File: src/rtl/mdu_ctrl_if.sv
// mdu_ctrl_if: request/response bundle between the execute stage and the
// multiply/divide controller.
//   start   request valid (held by the pipeline while stall is high)
//   op      0=MULT 1=MULTU 2=DIV 3=DIVU 4=MTHI 5=MTLO 6/7=no request
//   rs_val  operand A (dividend, multiplicand, MTHI/MTLO source)
//   rt_val  operand B (divisor, multiplier)
//   mf_req  execute stage holds an MFHI/MFLO this cycle
//   busy    operation in flight
//   stall   hold the pipeline (busy and a request that needs HI/LO)
//   done    one-cycle pulse after MULT/DIV results land in HI/LO
//   hi, lo  HI/LO registers
// master = pipeline side, slave = controller side.
interface mdu_ctrl_if;
   logic        start;
   logic [2:0]  op;
   logic [31:0] rs_val;
   logic [31:0] rt_val;
   logic        mf_req;
   logic        busy;
   logic        stall;
   logic        done;
   logic [31:0] hi;
   logic [31:0] lo;

   modport master (
      output start, op, rs_val, rt_val, mf_req,
      input  busy, stall, done, hi, lo
   );

   modport slave (
      input  start, op, rs_val, rt_val, mf_req,
      output busy, stall, done, hi, lo
   );
endinterface

File: src/rtl/mdu_ctrl.sv
// mdu_ctrl: multiply/divide controller owning the HI/LO registers.
// Two-cycle multiply, 32-step restoring divide plus a sign-fix cycle, and
// single-cycle MTHI/MTLO. Stalls the pipeline while an operation is in flight.
// Ports:
//   clk    system clock, rising edge
//   reset  asynchronous active-low reset
//   bus    mdu_ctrl_if.slave (start/op/rs_val/rt_val/mf_req in,
//          busy/stall/done/hi/lo out)
module mdu_ctrl (
   input logic       clk,
   input logic       reset,
   mdu_ctrl_if.slave bus
);

   typedef enum logic [1:0] {StIdle, StMul, StDiv, StFix} state_e;

   localparam logic [2:0] OpMult  = 3'd0;
   localparam logic [2:0] OpMultu = 3'd1;
   localparam logic [2:0] OpDiv   = 3'd2;
   localparam logic [2:0] OpDivu  = 3'd3;
   localparam logic [2:0] OpMthi  = 3'd4;
   localparam logic [2:0] OpMtlo  = 3'd5;

   state_e state_q, state_d;

   logic [31:0] hi_q, lo_q;
   logic [31:0] a_q;          // raw operand A (multiplicand, or HI on divide-by-zero)
   logic [31:0] b_q;          // multiplier, or divisor magnitude
   logic [31:0] quo_q;        // dividend bits shifting out, quotient bits shifting in
   logic [31:0] rem_q;        // partial remainder, always below the divisor
   logic [5:0]  cnt_q;
   logic        mul_signed_q;
   logic        sign_q_q;
   logic        sign_r_q;
   logic        dz_q;
   logic        done_q;

   // Control decoded from state
   logic busy;
   logic op_mul, op_div;
   logic mthi_we, mtlo_we;
   logic mul_start, div_start;
   logic mul_we, div_step, fix_we;

   // Datapath combinational signals
   logic        div_signed;
   logic [31:0] rs_mag, rt_mag;
   logic [63:0] mul_a, mul_b, prod;
   logic [32:0] rem_sh, trial;
   logic [31:0] rem_n, quo_n;
   logic [31:0] fix_hi, fix_lo;

   assign op_mul = (bus.op == OpMult) || (bus.op == OpMultu);
   assign op_div = (bus.op == OpDiv) || (bus.op == OpDivu);

   // ---------------------------------------------------------------- FSM
   always_ff @(posedge clk or negedge reset) begin
      if (!reset) begin
         state_q <= StIdle;
      end else begin
         state_q <= state_d;
      end
   end

   always_comb begin
      state_d = state_q;
      unique case (state_q)
         StIdle: begin
            if (bus.start) begin
               if (op_mul) begin
                  state_d = StMul;
               end else if (op_div) begin
                  // A zero divisor skips the iterations; FIX supplies fixed results.
                  state_d = (bus.rt_val == 32'd0) ? StFix : StDiv;
               end
            end
         end
         StMul:   state_d = StIdle;
         StDiv:   if (cnt_q == 6'd31) state_d = StFix;
         StFix:   state_d = StIdle;
         default: state_d = StIdle;
      endcase
   end

   always_comb begin
      busy      = 1'b0;
      mthi_we   = 1'b0;
      mtlo_we   = 1'b0;
      mul_start = 1'b0;
      div_start = 1'b0;
      mul_we    = 1'b0;
      div_step  = 1'b0;
      fix_we    = 1'b0;
      unique case (state_q)
         StIdle: begin
            mthi_we   = bus.start && (bus.op == OpMthi);
            mtlo_we   = bus.start && (bus.op == OpMtlo);
            mul_start = bus.start && op_mul;
            div_start = bus.start && op_div;
         end
         StMul: begin
            busy   = 1'b1;
            mul_we = 1'b1;
         end
         StDiv: begin
            busy     = 1'b1;
            div_step = 1'b1;
         end
         StFix: begin
            busy   = 1'b1;
            fix_we = 1'b1;
         end
         default: ;
      endcase
   end

   assign bus.busy  = busy;
   // Combinational so it drops in the same cycle the FSM returns to IDLE.
   assign bus.stall = busy & (bus.start | bus.mf_req);
   assign bus.done  = done_q;
   assign bus.hi    = hi_q;
   assign bus.lo    = lo_q;

   // ---------------------------------------------------------- datapath
   always_comb begin
      div_signed = (bus.op == OpDiv);
      rs_mag = (div_signed && bus.rs_val[31]) ? -bus.rs_val : bus.rs_val;
      rt_mag = (div_signed && bus.rt_val[31]) ? -bus.rt_val : bus.rt_val;
   end

   // Extending both operands to 64 bits makes the low 64 product bits correct
   // for signed and unsigned alike.
   always_comb begin
      mul_a = mul_signed_q ? {{32{a_q[31]}}, a_q} : {32'd0, a_q};
      mul_b = mul_signed_q ? {{32{b_q[31]}}, b_q} : {32'd0, b_q};
      prod  = mul_a * mul_b;
   end

   // Restoring step. rem_q < divisor, so the shifted value is below twice the
   // divisor and bit 32 of the 33-bit difference is a reliable sign.
   always_comb begin
      rem_sh = {rem_q, quo_q[31]};
      trial  = rem_sh - {1'b0, b_q};
      rem_n  = trial[32] ? rem_sh[31:0] : trial[31:0];
      quo_n  = {quo_q[30:0], ~trial[32]};
   end

   // 0x80000000 / -1 needs no special case: magnitudes give q=0x80000000 with
   // a positive sign, which is the required wrapped result.
   always_comb begin
      if (dz_q) begin
         fix_lo = 32'hFFFF_FFFF;
         fix_hi = a_q;
      end else begin
         fix_lo = sign_q_q ? -quo_q : quo_q;
         fix_hi = sign_r_q ? -rem_q : rem_q;
      end
   end

   always_ff @(posedge clk or negedge reset) begin
      if (!reset) begin
         hi_q         <= 32'd0;
         lo_q         <= 32'd0;
         a_q          <= 32'd0;
         b_q          <= 32'd0;
         quo_q        <= 32'd0;
         rem_q        <= 32'd0;
         cnt_q        <= 6'd0;
         mul_signed_q <= 1'b0;
         sign_q_q     <= 1'b0;
         sign_r_q     <= 1'b0;
         dz_q         <= 1'b0;
         done_q       <= 1'b0;
      end else begin
         done_q <= mul_we | fix_we;

         if (mthi_we) hi_q <= bus.rs_val;
         if (mtlo_we) lo_q <= bus.rs_val;
         if (mul_we) begin
            hi_q <= prod[63:32];
            lo_q <= prod[31:0];
         end
         if (fix_we) begin
            hi_q <= fix_hi;
            lo_q <= fix_lo;
         end

         if (mul_start || div_start) begin
            a_q          <= bus.rs_val;
            mul_signed_q <= (bus.op == OpMult);
         end
         if (mul_start) begin
            b_q <= bus.rt_val;
         end
         if (div_start) begin
            b_q      <= rt_mag;
            quo_q    <= rs_mag;
            rem_q    <= 32'd0;
            cnt_q    <= 6'd0;
            sign_q_q <= div_signed & (bus.rs_val[31] ^ bus.rt_val[31]);
            sign_r_q <= div_signed & bus.rs_val[31];
            dz_q     <= (bus.rt_val == 32'd0);
         end
         if (div_step) begin
            rem_q <= rem_n;
            quo_q <= quo_n;
            cnt_q <= cnt_q + 6'd1;
         end
      end
   end

endmodule

File: src/flat_wrapper.sv
// flat-port wrapper written by rule: the top's interface ports become plain ports
module mdu_ctrl_flat 
  (clk, reset, bus_start, bus_op, bus_rs_val, bus_rt_val, bus_mf_req, bus_busy, bus_stall, bus_done, bus_hi, bus_lo);
  mdu_ctrl_if bus_i ();
  input logic clk;
  input logic reset;
  input wire logic [$bits(bus_i.start)-1:0] bus_start;
  input wire logic [$bits(bus_i.op)-1:0] bus_op;
  input wire logic [$bits(bus_i.rs_val)-1:0] bus_rs_val;
  input wire logic [$bits(bus_i.rt_val)-1:0] bus_rt_val;
  input wire logic [$bits(bus_i.mf_req)-1:0] bus_mf_req;
  output wire logic [$bits(bus_i.busy)-1:0] bus_busy;
  output wire logic [$bits(bus_i.stall)-1:0] bus_stall;
  output wire logic [$bits(bus_i.done)-1:0] bus_done;
  output wire logic [$bits(bus_i.hi)-1:0] bus_hi;
  output wire logic [$bits(bus_i.lo)-1:0] bus_lo;
  assign bus_i.start = bus_start;
  assign bus_i.op = bus_op;
  assign bus_i.rs_val = bus_rs_val;
  assign bus_i.rt_val = bus_rt_val;
  assign bus_i.mf_req = bus_mf_req;
  assign bus_busy = bus_i.busy;
  assign bus_stall = bus_i.stall;
  assign bus_done = bus_i.done;
  assign bus_hi = bus_i.hi;
  assign bus_lo = bus_i.lo;
  mdu_ctrl u_core (.clk(clk), .reset(reset), .bus(bus_i));
endmodule
File: config.mk
export PLATFORM = ihp-sg13g2
export DESIGN_NAME = mdu_ctrl_flat
export DESIGN_NICKNAME = d
export VERILOG_FILES = /design/src/rtl/mdu_ctrl_if.sv /design/src/rtl/mdu_ctrl.sv /design/src/flat_wrapper.sv
export SDC_FILE = /design/constraint.sdc
export NUM_CORES = 2
export LEC_CHECK = 0
export ABC_AREA = 1
export BUFFER_PORTS_ARGS = -buffer_cell sg13g2_buf_2
export CORE_MARGIN = 20
export CORE_UTILIZATION = 52
export DETAILED_ROUTE_END_ITERATION = 10
export GPL_ROUTABILITY_DRIVEN = 0
export PLACE_DENSITY_LB_ADDON = 0.2
export SLEW_MARGIN = 40
export SYNTH_ARGS = -nofsm -noshare
export SYNTH_HDL_FRONTEND = slang
export SYNTH_SLANG_ARGS = --single-unit
File: constraint.sdc
create_clock -name clk -period 14.8 [get_ports clk]
set_input_delay 2.96 -clock clk [delete_from_list [all_inputs] [get_ports clk]]
set_output_delay 2.96 -clock clk [all_outputs]
set_load 0.01 [all_outputs]
==> results.sh <==
export IMPL_timing_final_crit_share_pct=47.0
export IMPL_holdCritStartpoint="u_core.bus.hi[31]$_DFFE_PN0P_"
export IMPL_yosys_top_cells_count="nand2_1, xnor2_1, xor2_1"
export IMPL_clock_skew_ps=30.9
export IMPL_crit_required_ps=14950
export IMPL_outcome="complete, no violations"
export IMPL_finalSetupTns_ps=0
export IMPL_r2r_setup_slack_ps=7850
export IMPL_antenna_left=0
export IMPL_via_per_inst=6.03
export IMPL_clock_latency_ps=280
export IMPL_syn_avg_cell_area_um2=10.6
export IMPL_holdPathStages=2
export IMPL_hold_path_end="u_core.bus.hi[31]$_DFFE_PN0P_"
export IMPL_routedWlPerCell_um=26.9
export IMPL_synth_top_area_share_pct=15.8
export IMPL_portBuffers=137
export IMPL_place_hpwl_um=278000
export IMPL_crit_top_cell="nand2_2"
export IMPL_end_kind="flip-flop"
export IMPL_yosys_area_top_type="xnor2_1"
export IMPL_grt_max_degree=9
export IMPL_cts_hold_buf=0
export IMPL_die_x_um=529
export IMPL_reg2reg_from="u_core.mul_signed_q$_DFFE_PN0P_"
export IMPL_grt_pass1_vias=66200
export IMPL_drtPass1Iterations=5
export IMPL_syn_instance_count=11700
export IMPL_post_cts_setup_buffers=0
export IMPL_area_growth_pct=-2.08
export IMPL_rr_endpoint="u_core.bus.hi[30]$_DFFE_PN0P_"
export IMPL_ys_ff_latch=205
export IMPL_die_h_um=529
export IMPL_setup_viol=0
export IMPL_grt_overflow_total=0
export IMPL_dieArea_um2=280000
export IMPL_max_freq_ghz=0.144
export IMPL_ys_seq_area_share_pct=8.06
export IMPL_cts_tree="done"
export IMPL_clk_pin_slew_ps=40
export IMPL_coreArea_um2=237000
export IMPL_tap_cell_count=0
export IMPL_rr_worst_depth=52
export IMPL_slew_limit_headroom_pct=76.9
export IMPL_slowest_delay_ps=470
export IMPL_n_antenna_cell=0
export IMPL_layout_drive_gt1_share_pct=4.60
export IMPL_synth_area_um2=125000
export IMPL_path_class="reg -> reg"
export IMPL_cpMaxStageDelayCell="nor3_1"
export IMPL_start_util_pct=52.6
export IMPL_wirelength_um=315000
export IMPL_hold_path_class="reg -> reg"
export IMPL_drv_fanout=0
export IMPL_arrival_ps=7100
export IMPL_cts_sinks=205
export IMPL_period_minus_slack_ps=6950
export IMPL_syn_nets=11800
export IMPL_yosys_warnings=1
export IMPL_clock_root_buffer="buf_16"
export IMPL_cts_max_path_buffers=3
export IMPL_maxSlewViolCount=0
export IMPL_crit_fanout=8
export IMPL_nets=11800
export IMPL_ys_flop_type="dfrbpq_1"
export IMPL_rsz0062_at_grt="no"
export IMPL_antenna_found_initial=10
export IMPL_cts_buffers=31
export IMPL_synth_area_top_cells="xnor2_1, xor2_1, nand2_1, dfrbpq_1, a21oi_1"
export IMPL_hold_violations=0
export IMPL_critPathLaunch="u_core.mul_signed_q$_DFFE_PN0P_"
export IMPL_yosysUniqueCellTypes=38
export IMPL_ios=138
export IMPL_cap_violations=0
export IMPL_cts_resized=0
export IMPL_row_count=128
export IMPL_synth_most_common_cell="nand2_1"
export IMPL_drtIter0Drc=4761
export IMPL_track_usage_pct=14.0
export IMPL_grt_pass1_wl_um=464000
export IMPL_vias=70700
export IMPL_htreeDepth=2
export IMPL_drc=0
export IMPL_critPathLaunchType="flip-flop"
export IMPL_tightest_slew_ps=578
==> worst max-delay path: cells and delay by family (launching register included) <==
family | cells | cell delay, ps
XOR/XNOR | 14 | 2460
AND/OR/NAND/NOR | 30 | 2420
buffers and inverters | 5 | 800
flip-flops | 1 | 410
AO/OA/AOI/OAI | 3 | 730
==> metrics by stage <==
| stage | cells | worst slack [ps] | util (%) | instance area, µm² | hold WS (ps) |
|---|---|---|---|---|---|
| after floorplan | 11700 | 8750 | - | 125000 | 191 |
| final | 11700 | 7850 | 51.6 | 122000 | 289 |
| after global placement | 11700 | 7590 | 50.9 | 120000 | 284 |
| after CTS | 11700 | 7930 | 51.6 | 122000 | 294 |
| after global routing | 11700 | 7330 | 51.6 | 122000 | 309 |
| after detailed placement | 11700 | 7930 | 50.9 | 120000 | 286 |
==> how the worst max path moves through the flow <==
stage,to,slack (ps),depth (start not counted)
global route,u_core.bus.hi[30]$_DFFE_PN0P_,7330,52
CTS,u_core.bus.hi[30]$_DFFE_PN0P_,7930,52
floorplan,bus_stall,8750,2
detailed placement,u_core.state_q[0]$_DFFE_PN0P_,7930,44
global placement,u_core.dz_q$_DFFE_PN0P_,7590,45
finish,u_core.bus.hi[30]$_DFFE_PN0P_,7850,52
==> state kept, by name, indices dropped and copies added, names as in the netlist <==
| register | cells |
|---|---|
| u_core.a_q | 32 |
| u_core.b_q | 32 |
| u_core.bus.hi | 32 |
| u_core.bus.lo | 32 |
| u_core.quo_q | 32 |
| u_core.rem_q | 32 |
| u_core.cnt_q | 6 |
| u_core.state_q | 2 |
| u_core.bus.done | 1 |
| u_core.dz_q | 1 |
| u_core.mul_signed_q | 1 |
| u_core.sign_q_q | 1 |
| u_core.sign_r_q | 1 |
==> layout make-up <==
class	count	area, µm²
Clock buffer	34	1520
Fill cell	14900	115000
Inverter	1365	7600
Multi-Input combinational cell	9499	98000
Sequential cell	205	10000
Timing Repair Buffer	627	4800
==> logic make-up after synthesis <==
kind of cell,count (synthesis),synth area share [%]
simple gates,4714,30.6
xor+xnor,2686,31.3
compound gates,2082,16.5
buf+inv,2012,13.2
flops,205,8.06
mux,17,0.248
==> cell usage in the layout, fill, tap and decap left out, types with 137 or more instances in the layout <==
cell and instances:
nand2_1 1949, xnor2_1 1353, xor2_1 1333, inv_1 1308, nor2_1 1053, a21oi_1 994
o21ai_1 562, buf_1 490, nand3_1 388, a21o_1 358, nor2b_1 323, and2_1 316
nand2b_1 271, nand2_2 213, dfrbpq_1 205, buf_2 137
==> per-layer routing <==
metal   routed length, µm  share of wire (%)  GRT usage [%]  up-vias
Metal1                  -                  -              -    36400
Metal2             146000                 46           32.1    31900
Metal3             142000                 45           23.4     2488
Metal4              25800                8.2           1.66       37
Metal5                428               0.14        0.00120        -
Power is left out: the tool's default activity adds up to more than one toggle a clock period on the data nets, which glitch-free logic cannot reach.
